### config.mk
export PLATFORM = ihp-sg13g2
export DESIGN_NAME = pulse_train_sequencer
export DESIGN_NICKNAME = d
export VERILOG_FILES = /design/src/rtl/pulse_train_sequencer_pkg.sv /design/src/rtl/pulse_train_sequencer_us_prescaler.sv /design/src/rtl/pulse_train_sequencer.sv
export SDC_FILE = /design/constraint.sdc
export NUM_CORES = 1
export LEC_CHECK = 0
export ABC_AREA = 1
export BUFFER_PORTS_ARGS = -buffer_cell sg13g2_buf_2
export CAP_MARGIN = 0
export CELL_PAD_IN_SITES_DETAIL_PLACEMENT = 1
export CELL_PAD_IN_SITES_GLOBAL_PLACEMENT = 1
export CORE_ASPECT_RATIO = 1.75
export CORE_UTILIZATION = 25
export DETAILED_ROUTE_END_ITERATION = 12
export PLACE_DENSITY_LB_ADDON = 0.1
export SYNTH_ARGS = -nofsm -noshare
export SYNTH_HDL_FRONTEND = slang
export SYNTH_HIERARCHICAL = 1
export SYNTH_SLANG_ARGS = --single-unit
export TNS_END_PERCENT = 20
### constraint.sdc
create_clock -name CLK -period 1.95 [get_ports CLK]
set_input_delay 0 -clock CLK [delete_from_list [all_inputs] [get_ports CLK]]
set_output_delay 0 -clock CLK [all_outputs]
set_load 0.01 [all_outputs]
### src/rtl/pulse_train_sequencer_pkg.sv
// -----------------------------------------------------------------------------
// synth_seq_pkg
// Shared types for the pulse-train sequencer that sits in front of the DDS core.
//   seq_state_t : sequencer FSM states (IDLE, PULSE, GAP)
//   SIG_*       : SIGNAL_TYPE encodings understood by the DDS core
// -----------------------------------------------------------------------------
package synth_seq_pkg;

  typedef enum logic [1:0] {
    ST_IDLE  = 2'd0,
    ST_PULSE = 2'd1,
    ST_GAP   = 2'd2
  } seq_state_t;

  localparam logic [1:0] SIG_LFM   = 2'd1;
  localparam logic [1:0] SIG_PSK   = 2'd2;
  localparam logic [1:0] SIG_NOISE = 2'd3;

endpackage

### src/rtl/pulse_train_sequencer_us_prescaler.sv
// -----------------------------------------------------------------------------
// us_prescaler
// Divides the system clock down to a one-microsecond tick.
//   i_clk     : system clock
//   i_rst_n   : asynchronous active-low reset
//   i_clear   : restart the microsecond from count 0 on the next cycle
//   o_us_tick : high for one cycle on the last clock of each microsecond
// -----------------------------------------------------------------------------
module us_prescaler #(
  parameter int CLK_PER_US = 500
) (
  input  logic i_clk,
  input  logic i_rst_n,
  input  logic i_clear,
  output logic o_us_tick
);

  localparam int CW = (CLK_PER_US > 1) ? $clog2(CLK_PER_US) : 1;
  localparam logic [CW-1:0] LAST = CW'(CLK_PER_US - 1);

  logic [CW-1:0] r_cnt;

  always_ff @(posedge i_clk or negedge i_rst_n) begin
    if (!i_rst_n) begin
      r_cnt <= '0;
    end else if (i_clear || o_us_tick) begin
      r_cnt <= '0;
    end else begin
      r_cnt <= r_cnt + CW'(1);
    end
  end

  assign o_us_tick = (r_cnt == LAST);

endmodule

### src/rtl/pulse_train_sequencer.sv
// -----------------------------------------------------------------------------
// pulse_train_sequencer
// Turns microsecond pulse-width / period / count settings into a cycle-exact
// GATE for the DDS core, strobes PULSE_START on the first cycle of every pulse
// and holds a shadow copy of the waveform configuration for the whole burst.
//
// Inputs : CLK, RESET (async, active low), SIGN_START_GEN (rising edge starts
//          a burst), STOP (level abort), SIGNAL_TYPE, F_CARRIER, T_IMPULSE,
//          T_PERIOD, NUM_OF_IMP (0 = continuous), DEVIATION
// Outputs: GATE, PULSE_START, CFG_TYPE/CFG_FREQ/CFG_DEV, BUSY, DONE, CFG_ERR,
//          DBG_STATE (current FSM state),
//          PULSE_IDX (only when SEQ_PULSE_INDEX_EN is defined)
//
// Build option: SEQ_PULSE_INDEX_EN adds PULSE_IDX, the 0-based index of the
// current/last pulse, updated together with PULSE_START.
//
// Every output is a flop, so an asynchronous RESET clears them all at once.
// -----------------------------------------------------------------------------
module pulse_train_sequencer
  import synth_seq_pkg::*;
#(
  parameter int CLK_PER_US = 500,
  parameter int TIMP_W     = 10,
  parameter int TPER_W     = 13,
  parameter int NIMP_W     = 5,
  parameter int TYPE_W     = 2,
  parameter int FREQ_W     = 32,
  parameter int DEV_W      = 22
) (
  input  logic              CLK,
  input  logic              RESET,
  input  logic              SIGN_START_GEN,
  input  logic              STOP,
  input  logic [TYPE_W-1:0] SIGNAL_TYPE,
  input  logic [FREQ_W-1:0] F_CARRIER,
  input  logic [TIMP_W-1:0] T_IMPULSE,
  input  logic [TPER_W-1:0] T_PERIOD,
  input  logic [NIMP_W-1:0] NUM_OF_IMP,
  input  logic [DEV_W-1:0]  DEVIATION,
  output logic              GATE,
  output logic              PULSE_START,
  output logic [TYPE_W-1:0] CFG_TYPE,
  output logic [FREQ_W-1:0] CFG_FREQ,
  output logic [DEV_W-1:0]  CFG_DEV,
  output logic              BUSY,
  output logic              DONE,
  output logic              CFG_ERR,
`ifdef SEQ_PULSE_INDEX_EN
  output logic [NIMP_W-1:0] PULSE_IDX,
`endif
  output seq_state_t        DBG_STATE
);

  seq_state_t        r_state;
  seq_state_t        w_next_state;

  logic              r_start_d;
  logic [TIMP_W-1:0] r_timp;
  logic [TPER_W-1:0] r_gap_us;
  logic [NIMP_W-1:0] r_num;
  logic [NIMP_W-1:0] r_pulse_cnt;
  logic [TPER_W-1:0] r_us_cnt;
  logic [TYPE_W-1:0] r_cfg_type;
  logic [FREQ_W-1:0] r_cfg_freq;
  logic [DEV_W-1:0]  r_cfg_dev;
  logic              r_gate, r_pulse_start, r_busy, r_done, r_cfg_err;

  logic w_rise, w_cfg_bad, w_start_ok, w_us_tick, w_clear;
  logic w_pulse_end, w_gap_end, w_last;
  logic w_gate_nxt, w_ps_nxt, w_busy_nxt, w_done_nxt, w_err_nxt;

  // Edge detector register resets high so a start level held through reset
  // is not mistaken for a new request.
  assign w_rise     = SIGN_START_GEN & ~r_start_d;
  assign w_cfg_bad  = (T_IMPULSE == '0) || (T_PERIOD <= TPER_W'(T_IMPULSE));
  assign w_start_ok = (r_state == ST_IDLE) && w_rise && !STOP && !w_cfg_bad;

  // Prescaler and us counter restart on every state change so each phase is
  // timed from zero.
  assign w_clear = (w_next_state != r_state);

  us_prescaler #(.CLK_PER_US(CLK_PER_US)) u_prescaler (
    .i_clk     (CLK),
    .i_rst_n   (RESET),
    .i_clear   (w_clear),
    .o_us_tick (w_us_tick)
  );

  // r_timp >= 1 and r_gap_us >= 1 are guaranteed by start validation.
  assign w_pulse_end = w_us_tick && (r_us_cnt == TPER_W'(r_timp) - TPER_W'(1));
  assign w_gap_end   = w_us_tick && (r_us_cnt == r_gap_us - TPER_W'(1));
  assign w_last      = (r_num != '0) && (r_pulse_cnt == r_num);

  // ---- FSM: state register
  always_ff @(posedge CLK or negedge RESET) begin
    if (!RESET) r_state <= ST_IDLE;
    else        r_state <= w_next_state;
  end

  // ---- FSM: next state
  always_comb begin
    w_next_state = r_state;
    unique case (r_state)
      ST_IDLE:  if (w_start_ok) w_next_state = ST_PULSE;
      ST_PULSE: begin
        if (STOP)             w_next_state = ST_IDLE;
        else if (w_pulse_end) w_next_state = ST_GAP;
      end
      ST_GAP: begin
        if (STOP)           w_next_state = ST_IDLE;
        else if (w_gap_end) w_next_state = w_last ? ST_IDLE : ST_PULSE;
      end
      default: w_next_state = ST_IDLE;
    endcase
  end

  // ---- FSM: outputs (computed from the next state, then registered)
  always_comb begin
    w_gate_nxt = (w_next_state == ST_PULSE);
    w_busy_nxt = (w_next_state != ST_IDLE);
    w_ps_nxt   = (w_next_state == ST_PULSE) && (r_state != ST_PULSE);
    w_done_nxt = (r_state == ST_GAP) && (w_next_state == ST_IDLE) && !STOP;
    w_err_nxt  = (r_state == ST_IDLE) && w_rise && !STOP && w_cfg_bad;
  end

  always_ff @(posedge CLK or negedge RESET) begin
    if (!RESET) begin
      r_gate        <= 1'b0;
      r_pulse_start <= 1'b0;
      r_busy        <= 1'b0;
      r_done        <= 1'b0;
      r_cfg_err     <= 1'b0;
    end else begin
      r_gate        <= w_gate_nxt;
      r_pulse_start <= w_ps_nxt;
      r_busy        <= w_busy_nxt;
      r_done        <= w_done_nxt;
      r_cfg_err     <= w_err_nxt;
    end
  end

  // ---- start edge, shadow config, counters
  always_ff @(posedge CLK or negedge RESET) begin
    if (!RESET) begin
      r_start_d   <= 1'b1;
      r_timp      <= '0;
      r_gap_us    <= '0;
      r_num       <= '0;
      r_cfg_type  <= '0;
      r_cfg_freq  <= '0;
      r_cfg_dev   <= '0;
      r_pulse_cnt <= '0;
      r_us_cnt    <= '0;
    end else begin
      r_start_d <= SIGN_START_GEN;
      if (w_start_ok) begin
        r_timp     <= T_IMPULSE;
        r_gap_us   <= T_PERIOD - TPER_W'(T_IMPULSE);
        r_num      <= NUM_OF_IMP;
        r_cfg_type <= SIGNAL_TYPE;
        r_cfg_freq <= F_CARRIER;
        r_cfg_dev  <= DEVIATION;
      end
      // Counts pulses started in this burst; wraps freely in continuous mode.
      if (w_ps_nxt) begin
        r_pulse_cnt <= (r_state == ST_IDLE) ? NIMP_W'(1) : r_pulse_cnt + NIMP_W'(1);
      end
      if (w_clear)        r_us_cnt <= '0;
      else if (w_us_tick) r_us_cnt <= r_us_cnt + TPER_W'(1);
    end
  end

`ifdef SEQ_PULSE_INDEX_EN
  logic [NIMP_W-1:0] r_pulse_idx;

  // Index of the pulse now starting equals the count of pulses before it.
  always_ff @(posedge CLK or negedge RESET) begin
    if (!RESET) begin
      r_pulse_idx <= '0;
    end else if (w_ps_nxt) begin
      r_pulse_idx <= (r_state == ST_IDLE) ? '0 : r_pulse_cnt;
    end
  end

  assign PULSE_IDX = r_pulse_idx;
`endif

  assign GATE        = r_gate;
  assign PULSE_START = r_pulse_start;
  assign BUSY        = r_busy;
  assign DONE        = r_done;
  assign CFG_ERR     = r_cfg_err;
  assign CFG_TYPE    = r_cfg_type;
  assign CFG_FREQ    = r_cfg_freq;
  assign CFG_DEV     = r_cfg_dev;
  assign DBG_STATE   = r_state;

endmodule

## Word-level counts from Yosys, hierarchy flattened

Index checks and enable logic that the tools add are counted.

- Bits in registers: 119
- Word-level logic and storage cells: 65
- Output and inout bits: 63
- Input bits: 88

- Reductions and logical operators: 20
- $lt $le $gt $ge: 1
- Mux-type cells: 11
- Equal/unequal tests: 9
- Add/subtract/negate cells: 6
- Bitwise operators: 2

Operators by type and width:

| cell | number |
|---|---|
| 13-bit equality test | 2 |
| 13-bit 2-to-1 mux | 2 |
| 13-bit by 1-bit adder with 13-bit output, second input constant | 1 |
| 13-bit by 10-bit less-or-equal comparator with 1-bit output | 1 |
| 13-bit by 1-bit subtractor with 13-bit output, second input constant | 1 |
| 13-bit by 10-bit subtractor with 13-bit output | 1 |
| 10-bit by 1-bit subtractor with 11-bit output, second input constant | 1 |
| 1-bit logical AND | 10 |
| 10-bit zero test | 1 |
| 2-bit 2-to-1 mux | 5 |
| 9-bit by 1-bit adder with 9-bit output, second input constant | 1 |
| 9-bit equality test, second input constant | 1 |
| 9-bit 2-to-1 mux | 1 |
| 2-bit one-hot mux with 3 select lines | 1 |
| 5-bit by 1-bit adder with 5-bit output, second input constant | 1 |
| 5-bit equality test | 1 |
| 5-bit 2-to-1 mux | 1 |
| 5-bit nonzero test | 1 |
| 2-bit by 1-bit equality test with 1-bit output, second input constant | 2 |
| 2-bit zero test | 2 |
| 2-bit nonzero test | 2 |
| 2-bit equality test, second input constant | 1 |
| 1-bit zero test | 2 |
| 1-bit logical OR | 2 |
| other kinds (5) | 5 |

## Longest topological paths before layout

Gate-level depths: netlist of run 1.

- Word-level depth: 10
- Depth in mapped cells: 22
- Mapped depth without buffers: 21

## Modules after synthesis

The synthesis of run 1 kept the hierarchy.

By module, submodules not included:

| module | instances | seq. area each (um2) | cells each | area an instance (um2) |
|---|---|---|---|---|
| pulse_train_sequencer | 1 | 5339.8 | 601 | 10229.5 |
| us_prescaler | 1 | 440.9 | 52 | 809.2 |

## Worst setup path after synthesis of run 1

OpenSTA, ideal clock, no wires.

- Path kind: reg-to-reg
- Start: register u_prescaler.r_cnt[5]
- End: register u_prescaler.r_cnt[1]
- Slack: 0.098 ns
- Path buffers: 1
- Arrival time: 1.722 ns
- Cell stages (with the launch flop): 22
- Clock period less this slack: 1.852 ns
- Data required time: 1.821 ns
- Library setup time: 0.129 ns
- Cell sequence: dfrbpq_1 > nand2_1 > nor2b_1 > nor2b_2 > buf_1 > o21ai_1 > a21oi_1 > nand2_1 > nor2_1 > nand2_1 > nor2_1 > nand3_1 > nor2_1 > nand2_1 > nand2_2 > nand2_2 > nor3_2 > nor2b_2 > or2_1 > nor2_2 > inv_2 > nor3_1

- Word-level cells in the longest chain between the ends: 8
- Elaborated cells between the ends (all ways): 11
- Those cells by class: eq/ne: 2; mux: 6; reduce/logical: 3

Ends and longest elaborated chain:

| item | RTL line | text |
|---|---|---|
| start, declared | pulse_train_sequencer_us_prescaler.sv:21 | `logic [CW-1:0] r_cnt;` |
| start signal, assigned | pulse_train_sequencer_us_prescaler.sv:29 | `r_cnt <= r_cnt + CW'(1);` |
| 9-bit equality test * | pulse_train_sequencer_us_prescaler.sv:33 | `assign o_us_tick = (r_cnt == LAST);` |
| net w_us_tick | pulse_train_sequencer.sv:68 | `logic w_rise, w_cfg_bad, w_start_ok, w_us_tick, w_clear;` |
| 1-bit logical AND (on tied branches) | pulse_train_sequencer.sv:91, pulse_train_sequencer.sv:90 |  |
| 2-bit 2-to-1 mux (on tied branches) | pulse_train_sequencer.sv:111, pulse_train_sequencer.sv:107 |  |
| 2-bit 2-to-1 mux (on tied branches) | pulse_train_sequencer.sv:110, pulse_train_sequencer.sv:106 |  |
| 2-bit one-hot mux with 3 select lines * | pulse_train_sequencer.sv:103 | `unique case (r_state)` |
| 2-bit inequality test * | pulse_train_sequencer.sv:80 | `assign w_clear = (w_next_state != r_state);` |
| net w_clear | pulse_train_sequencer.sv:68 |  |
| 1-bit logical OR * | pulse_train_sequencer_us_prescaler.sv:26 | `end else if (i_clear \|\| o_us_tick) begin` |
| 9-bit 2-to-1 mux * | pulse_train_sequencer_us_prescaler.sv:26 |  |

The timed path passes the listed nets; every way through them passes the cells marked *.
A chain may end at the register's enable or synchronous reset.

## Final worst setup path of run 1

- Start: register r_timp[0]
- End: register u_prescaler.r_cnt[8]

- Word-level cells in the longest chain between the ends: 9

Ends and longest elaborated chain:

| item | RTL line | text |
|---|---|---|
| start, declared | pulse_train_sequencer.sv:58 | `logic [TIMP_W-1:0] r_timp;` |
| start signal, assigned | pulse_train_sequencer.sv:146 | `r_timp <= '0;` |
| start signal, assigned | pulse_train_sequencer.sv:157 | `r_timp <= T_IMPULSE;` |
| 10-bit by 1-bit subtractor with 11-bit output | pulse_train_sequencer.sv:90 | `assign w_pulse_end = w_us_tick && (r_us_cnt == TPER_W'(r_timp) - TPER_W'(1));` |
| 13-bit equality test | pulse_train_sequencer.sv:90 |  |
| 1-bit logical AND | pulse_train_sequencer.sv:90 |  |
| 2-bit 2-to-1 mux | pulse_train_sequencer.sv:107 | `else if (w_pulse_end) w_next_state = ST_GAP;` |
| 2-bit 2-to-1 mux | pulse_train_sequencer.sv:106 | `if (STOP) w_next_state = ST_IDLE;` |
| 2-bit one-hot mux with 3 select lines | pulse_train_sequencer.sv:103 |  |
| 2-bit inequality test | pulse_train_sequencer.sv:80 |  |
| net w_clear | pulse_train_sequencer.sv:68 |  |
| 1-bit logical OR | pulse_train_sequencer_us_prescaler.sv:26 |  |
| 9-bit 2-to-1 mux | pulse_train_sequencer_us_prescaler.sv:26 |  |

The timed path passes the listed nets, and every way through them passes these cells.

==> results of run 1 <==
-- state kept, by name, indices dropped and copies added (netlist names) --
name	cells
CFG_FREQ	32
DONE	1
CFG_DEV	22
CFG_ERR	1
r_gap_us	13
DBG_STATE	2
BUSY	1
PULSE_START	1
r_timp	10
r_pulse_cnt	5
r_num	5
u_prescaler/r_cnt	9
r_us_cnt	13
CFG_TYPE	2
r_start_d	1
-- power by group --
part,internal (uW),switching [uW]
Sequential,3860,177
Clock,2440,957
Combinational,713,606
-- final cells by class --
class	instances	area, sq um
fillers	3064	27400
flip-flops and latches	118	5790
multi-input cells	444	4770
repair buffers	369	3830
clock buffers	49	1500
inverters	68	383
clock inverters	10	54.4
-- worst register-to-register path: cells and delay by family, from the launching register on --
family | cells | stage delay, ns
and+or+nand+nor | 18 | 1.26
buffers and inverters | 5 | 0.43
DFF | 1 | 0.18
AOI/OAI and AO/OA | 1 | 0.06
-- metal layers --
layer	vias up	wire length (microns)	GRT usage
Metal1	3029	-	-
Metal2	2385	16200	0.158
Metal3	33	10300	0.0846
Metal4	0	130	0.000355
Metal5	-	0	0
-- cells by family (layout without fill, tap and decap cells) --
group,after synthesis,in the layout,share of synthesized area
and+or+nand+nor,288,288,0.221
DFF,118,118,0.524
buffers and inverters,91,496,0.0559
muxes,61,61,0.100
AOI/OAI and AO/OA,54,54,0.0452
xor gates and xnor gates,41,41,0.0539
-- path summary, 6_finish.rpt --
kind                                  startpoint                              to  slack, ns  cells past startpoint
setup / recovery           r_timp[0]$_DFFE_PN0P_  u_prescaler/r_cnt[8]$_DFF_PN0_      -0.14                     24
hold / removal                       T_PERIOD[8]         r_gap_us[9]$_DFFE_PN0P_      0.006                      5
setup reg to reg           r_timp[0]$_DFFE_PN0P_  u_prescaler/r_cnt[8]$_DFF_PN0_      -0.14                     24
hold reg to reg            r_timp[5]$_DFFE_PN0P_           r_timp[5]$_DFFE_PN0P_       0.29                      2
max in group asynchronous                  RESET         r_gap_us[0]$_DFFE_PN0P_       1.13                      4
min in group asynchronous                  RESET        CFG_FREQ[16]$_DFFE_PN0P_       0.40                      3
-- metrics by stage --
stage,util,worst slack (ns)
after CTS,0.368,-0.120
after detailed placement,0.298,-0.209
after global placement,0.298,-0.125
final,0.374,-0.136
after global routing,0.374,-0.330
after floorplan,-,0.0982
-- cells in the final DEF (no fill, tap or decap), drive strengths merged --
master,count
a21o,1
a21oi,26
a22oi,3
and2,2
and4,1
buf,337
dfrbpq,118
dlygate4sd3,81
inv,78
mux2,61
nand2,119
nand2b,10
nand3,31
nand3b,2
nand4,9
nor2,58
nor2b,14
nor3,33
nor4,2
o21ai,24
or2,7
xnor2,31
xor2,10
-- repair_timing --
action / 4_1_cts / 5_1_grt
resized for setup: 15 / 44
hold endpoints to repair: 82 / 0
pin swaps: 5 / 20
endpoints found under the setup margin: 30 / 101
setup buffers: 13 / 26
hold buffers: 81 / 0
==> impl_results.md, run 1 <==
- Core area: 43700 sq um
- Dpl hpwl: 21200 microns
- Max Buffers Root-to-Sink: 3
- Fraction of layout cells with a size suffix above 1: 0.279
- Initial Utilization: 0.253
- Total number of vias: 5447
- Mapped cell area: 11000 sq um
- Final worst slack: -0.136 ns
- Worst path required time: 2.20 ns
- Final cell area excluding filler cells: 16300 sq um
- Die W: 194 microns
- Pwr Density: 536 nW/um^2
- Status: complete, but fails checks
- Fin cells: 1058
- Placed insts: 891
- Main area contributors after synthesis: dfrbpq_1, mux2_1, nand2_1, xnor2_1, nor2_1
- Cell family with most CP delay: simple AND/OR/NAND/NOR gates
- Number of global-route vias before repair: 5989
- Yosys Warn Count: 4
- RD Place Congestion: 0.548
- Clock Latency Late Sink: 0.37 ns
- Router iterations before antenna repair: 4
- Seq/Total Area, Yosys: 0.524
- Drt wl/cell: 25.2 microns
- Die Y: 313 microns
- Final Hold Vio Count: 0
- FMAX: 479 MHz
- Final min period: 2.09 ns
- Post-synth cell types: 32
- Setup TNS: -1.27 ns
- HP Class: in -> reg
- Antenna viol nets, final: 0
- Worst Tran Pin Value: 0.265 ns
- Setup crit end kind: flip-flop
- IO buf count: 150
- Critical path startpoint category: flip-flop
- Worst slew margin: 0.894
- Placed cell area: 13000 sq um
- Total power: 8760 uW
- Pin count of the biggest net entering global routing: 17
- Drt drc: 0
- Worst vdd ir: 0.00490 V
- H-tree depth: 5
- CTS tree: done
- Crit path cell chain: nor2_2, nand2b_2, nor2_2, nand3_1, buf_4, nor2_2, buf_1, buf_1, nand2_1, nand2_1, and2_1, buf_1, o21ai_1, nor2_1, nand2_1, nand2_2, nand2_2, nor3_2, nor2b_2, or2_1, nor2_2, buf_1, nand2_2, nor2b_2
- CTS Root Cell: buf_8
- Top-area cell type share of the netlist area: 0.524
- Max cap viols: 0
- Die area: 60700 sq um
- Crit path kind: reg -> reg
- Clock sinks: 118
- DR iter-0 viols: 150
- Ant. Diodes: 0
- Cts bufs inserted: 49
- GRT Total Usage: 0.0592
- Worst hold slack: 0.00633 ns
- Buf+Inv Stages, Crit Path: 5
- Commonest cells post-synth: dfrbpq_1, nand2_1, inv_1, mux2_1, nor2_1
- Pins over their fanout limit: 1
- Reg clk slew, reported paths: 0.02 ns
- Violated checks: max-fanout violations, negative setup slack
- Post-synthesis register bit count: 118
- Post-synthesis net count: 741
- Area grow syn2layout: 48.0%
- Vias/cell: 5.15
- Crit Path Max Fanout: 4
- Final wirelength: 26600 microns
- Initial antenna violation count: 0
- Post-Syn Instances: 653
- Slew Limit Fails: 0
- Top FF cell, synth: dfrbpq_1
- Fin Clk Skew: 0.00882 ns
- Ports: 151
- Worst path max stage delay: 0.18 ns
- Most common cell in the netlist: dfrbpq_1
- Congestion Overflow GR: 0
- Global-route wire length before repair: 40900 microns
- Fin crit share: 1.07
- Cell taking the most area after synthesis: dfrbpq_1
- Tap cells: 0
- Slowest CP cell: dfrbpq_2
- Lkg Pwr: 1.75 uW
- Std cell rows: 73
- Syn_area_per_cell: 16.9 sq um
- CP arrival: 2.33 ns
- Nets: 1138
- # setup viols final: 23
- RSZ-0062 raised after global routing: true
Note: power is estimated with default switching activity, not from simulation.
==> run 2, diff against run 1 <==
--- a/config.mk
+++ b/config.mk
@@ -6,7 +6,7 @@
 export NUM_CORES = 1
 export LEC_CHECK = 0
 export ABC_AREA = 1
-export BUFFER_PORTS_ARGS = -buffer_cell sg13g2_buf_2
+export BUFFER_PORTS_ARGS = -buffer_cell sg13g2_buf_4
 export CAP_MARGIN = 0
 export CELL_PAD_IN_SITES_DETAIL_PLACEMENT = 1
 export CELL_PAD_IN_SITES_GLOBAL_PLACEMENT = 1
==> run 2 against run 1 <==
Largest power group unchanged. Non-clock buffer count decreased by 35. Largest cell class unchanged. Register-to-register slack better by 0.12 ns. The run still ends with max-fanout violations, negative setup slack unresolved. Sequential cell count unchanged. Maximum frequency grew 6.1%. Sequential power about the same. Routed wire length up 1.7%. Critical path depth down 2. Utilization increased by 1.5 points.
==> impl_results.md, run 2 (synthesis results as in run 1) <==
- Status: complete, but fails checks
- Violated checks: max-fanout violations, negative setup slack
- Drt drc: 0 (unchanged)
- Fraction of layout cells with a size suffix above 1: 0.290 (+0.0115)
- Commonest non-fill, non-tap cell in the layout: buf_4
- Final min period: 1.97 ns (-0.120 ns)
- Number of global-route vias before repair: 6125 (+2.3%)
- Ports: 151 (unchanged)
- Critical path startpoint category: flip-flop
- Setup TNS: -0.0303 ns (+1.24 ns)
- RR Startpoint: r_timp[1]$_DFFE_PN0P_
- Pwr Density: 527 nW/um^2 (-1.8%)
- Fin crit share: 1.01 (-0.0618)
- Max FFs per register: 32 (unchanged)
- Metal3 global-route usage: 0.0881 (+0.00347)
- Pins over their fanout limit: 1 (unchanged)
- Final Hold Vio Count: 0 (unchanged)
- Reg2reg end: u_prescaler/r_cnt[1]$_DFF_PN0_
- Slew Limit Fails: 0 (unchanged)
- Metal4 Use GR: 0 (-0.000355)
- Worst slew margin: 0.825 (-0.0695)
- Placed cell area: 13700 sq um (+5.4%)
- Lkg Pwr: 1.74 uW (-0.17%)
- Antenna viol nets, final: 0 (unchanged)
- Die area: 60700 sq um (unchanged)
- Initial antenna violation count: 0 (unchanged)
- Router iterations before antenna repair: 4 (unchanged)
- Global-route wire length before repair: 42500 microns (+4.0%)
- DR iter-0 viols: 171 (+14%)
- Final worst slack: -0.0159 ns (+0.120 ns)
- Std cell rows: 73 (unchanged)
- Commonest non-fill, non-tap cells in the layout: buf_4, dfrbpq_1, nand2_1
- Max cap viols: 0 (unchanged)
- Final cell area excluding filler cells: 17000 sq um (+3.9%)
- Tap cells: 0 (unchanged)
- Max Buffers Root-to-Sink: 3 (unchanged)
- Busiest layer in global routing: Metal2
- Reg2Reg Depth: 22 (-8.3%)
- Worst vdd ir: 0.0123 V (+150%)
- Drt wl/cell: 26.5 microns (+5.1%)
- Reg clk slew, reported paths: 0.02 ns (about the same)
- Die Y: 313 microns (unchanged)
- Final wirelength: 27100 microns (+1.7%)
- Ant. Diodes: 0 (unchanged)
- Crit path to: u_prescaler/r_cnt[1]$_DFF_PN0_
- Dpl hpwl: 21700 microns (+2.1%)
- Core area: 43700 sq um (unchanged)
- GRT Total Usage: 0.0618 (+0.00258)
- Metal2 Use GR: 0.166 (+0.00752)
- Setup crit end kind: flip-flop
- HP Start: T_PERIOD[1]
- Total number of vias: 5374 (-1.3%)
- Clock Latency Late Sink: 0.37 ns (about the same)
- Fin Clk Skew: 0.0109 ns (+0.00210 ns)
- Crit path kind: reg -> reg
- Worst Tran Pin Value: 0.440 ns (+0.174 ns)
- Worst path required time: 2.19 ns (about the same)
- Area grow syn2layout: 53.8%
- CTS tree: done
- Initial Utilization: 0.253 (unchanged)
- Congestion Overflow GR: 0 (unchanged)
- RD Place Congestion: 0.572 (+4.4%)
- Critical path origin: r_timp[1]$_DFFE_PN0P_
- Pre-CTS setup slack: -0.154 ns (+0.0550 ns)
- FMAX: 509 MHz (+6.1%)
- Cts bufs inserted: 49 (unchanged)
- Reg area: 5780 sq um (-0.16%)
- H-tree depth: 5 (unchanged)
- Filler cells: 2942 (-4.0%)
- R2R Setup Slk: -0.02 ns (+0.12 ns)
- Vias/cell: 5.25 (+2.0%)
- Area of the multi-input gates: 4800 sq um (+0.76%)
- Pin count of the biggest net entering global routing: 17 (unchanged)
- Nets: 1103 (-3.1%)
- Crit Path Max Fanout: 6 (+2)
- RSZ-0062 raised after global routing: true
- # setup viols final: 2 (-91%)
- Die W: 194 microns (unchanged)
- CP arrival: 2.21 ns (-0.12 ns)
- Clock sinks: 118 (unchanged)
- HP Class: in -> reg
- Hold depth: 7 (+2)
- IO buf count: 150 (unchanged)
- CTS Root Cell: buf_8
-- run 2: through the flow --
step	cells	util	hold slack (ns)	power, uW
final	1023	0.388	0.0186	8940
after floorplan	653	-	0.0508	4670
after CTS	1018	0.383	0.00506	9010
after global placement	873	0.314	0.129	5390
after detailed placement	873	0.314	0.130	5420
after global routing	1023	0.388	0.0201	9360
-- run 2: how the worst min path moves through the flow --
stage	end	slack (ns)
2_1_floorplan	r_start_d$_DFF_PN1_	0.05
3_3_place_gp	r_start_d$_DFF_PN1_	0.13
3_5_place_dp	r_start_d$_DFF_PN1_	0.13
4_1_cts	CFG_ERR$_DFF_PN0_	0.005
5_1_grt	r_gap_us[4]$_DFFE_PN0P_	0.02
6_report	r_gap_us[2]$_DFFE_PN0P_	0.02
-- run 2: power breakdown --
group	internal, uW	switching [uW]
Combinational	862	623
Sequential	3860	181
Clock	2440	971
-- run 2: layout make-up --
| type | instances | share of cell area |
|---|---|---|
| timing repair buffer | 334 | 0.262 |
| sequential | 118 | 0.341 |
| clock buffer | 49 | 0.0886 |
| clock inverter | 10 | 0.00321 |
| inverter | 68 | 0.0225 |
| multi-input combinational | 444 | 0.283 |
-- run 2: worst max-delay path: stages (launching register included) --
cell	delay, ns
dfrbpq_1	0.18
nor2_2	0.08
nand2b_2	0.07
nor2_2	0.07
nand3_1	0.08
buf_4	0.10
nor2_2	0.06
nand3b_1	0.10
buf_4	0.10
nor2_2	0.06
nand2b_1	0.06
nand2_1	0.06
nand2_1	0.05
nor2b_1	0.06
nand2_1	0.07
nand2_2	0.05
nand2_2	0.06
nor3_2	0.09
nor2b_2	0.05
or2_1	0.11
nor2_2	0.13
inv_4	0.07
nor3_2	0.09
-- run 2: per-layer routing --
layer / wire [microns] / up-vias
Metal1: - / 2959
Metal2: 16400 / 2388
Metal3: 10500 / 27
Metal4: 202 / 0
Metal5: 0 / -
-- run 2: repair_timing --
item,in CTS,in global routing
hold buffers,81,0
setup endpoints to repair,20,114
setup buffers,5,5
pin swaps,12,22
resized for setup,13,41
hold endpoints to repair,87,0
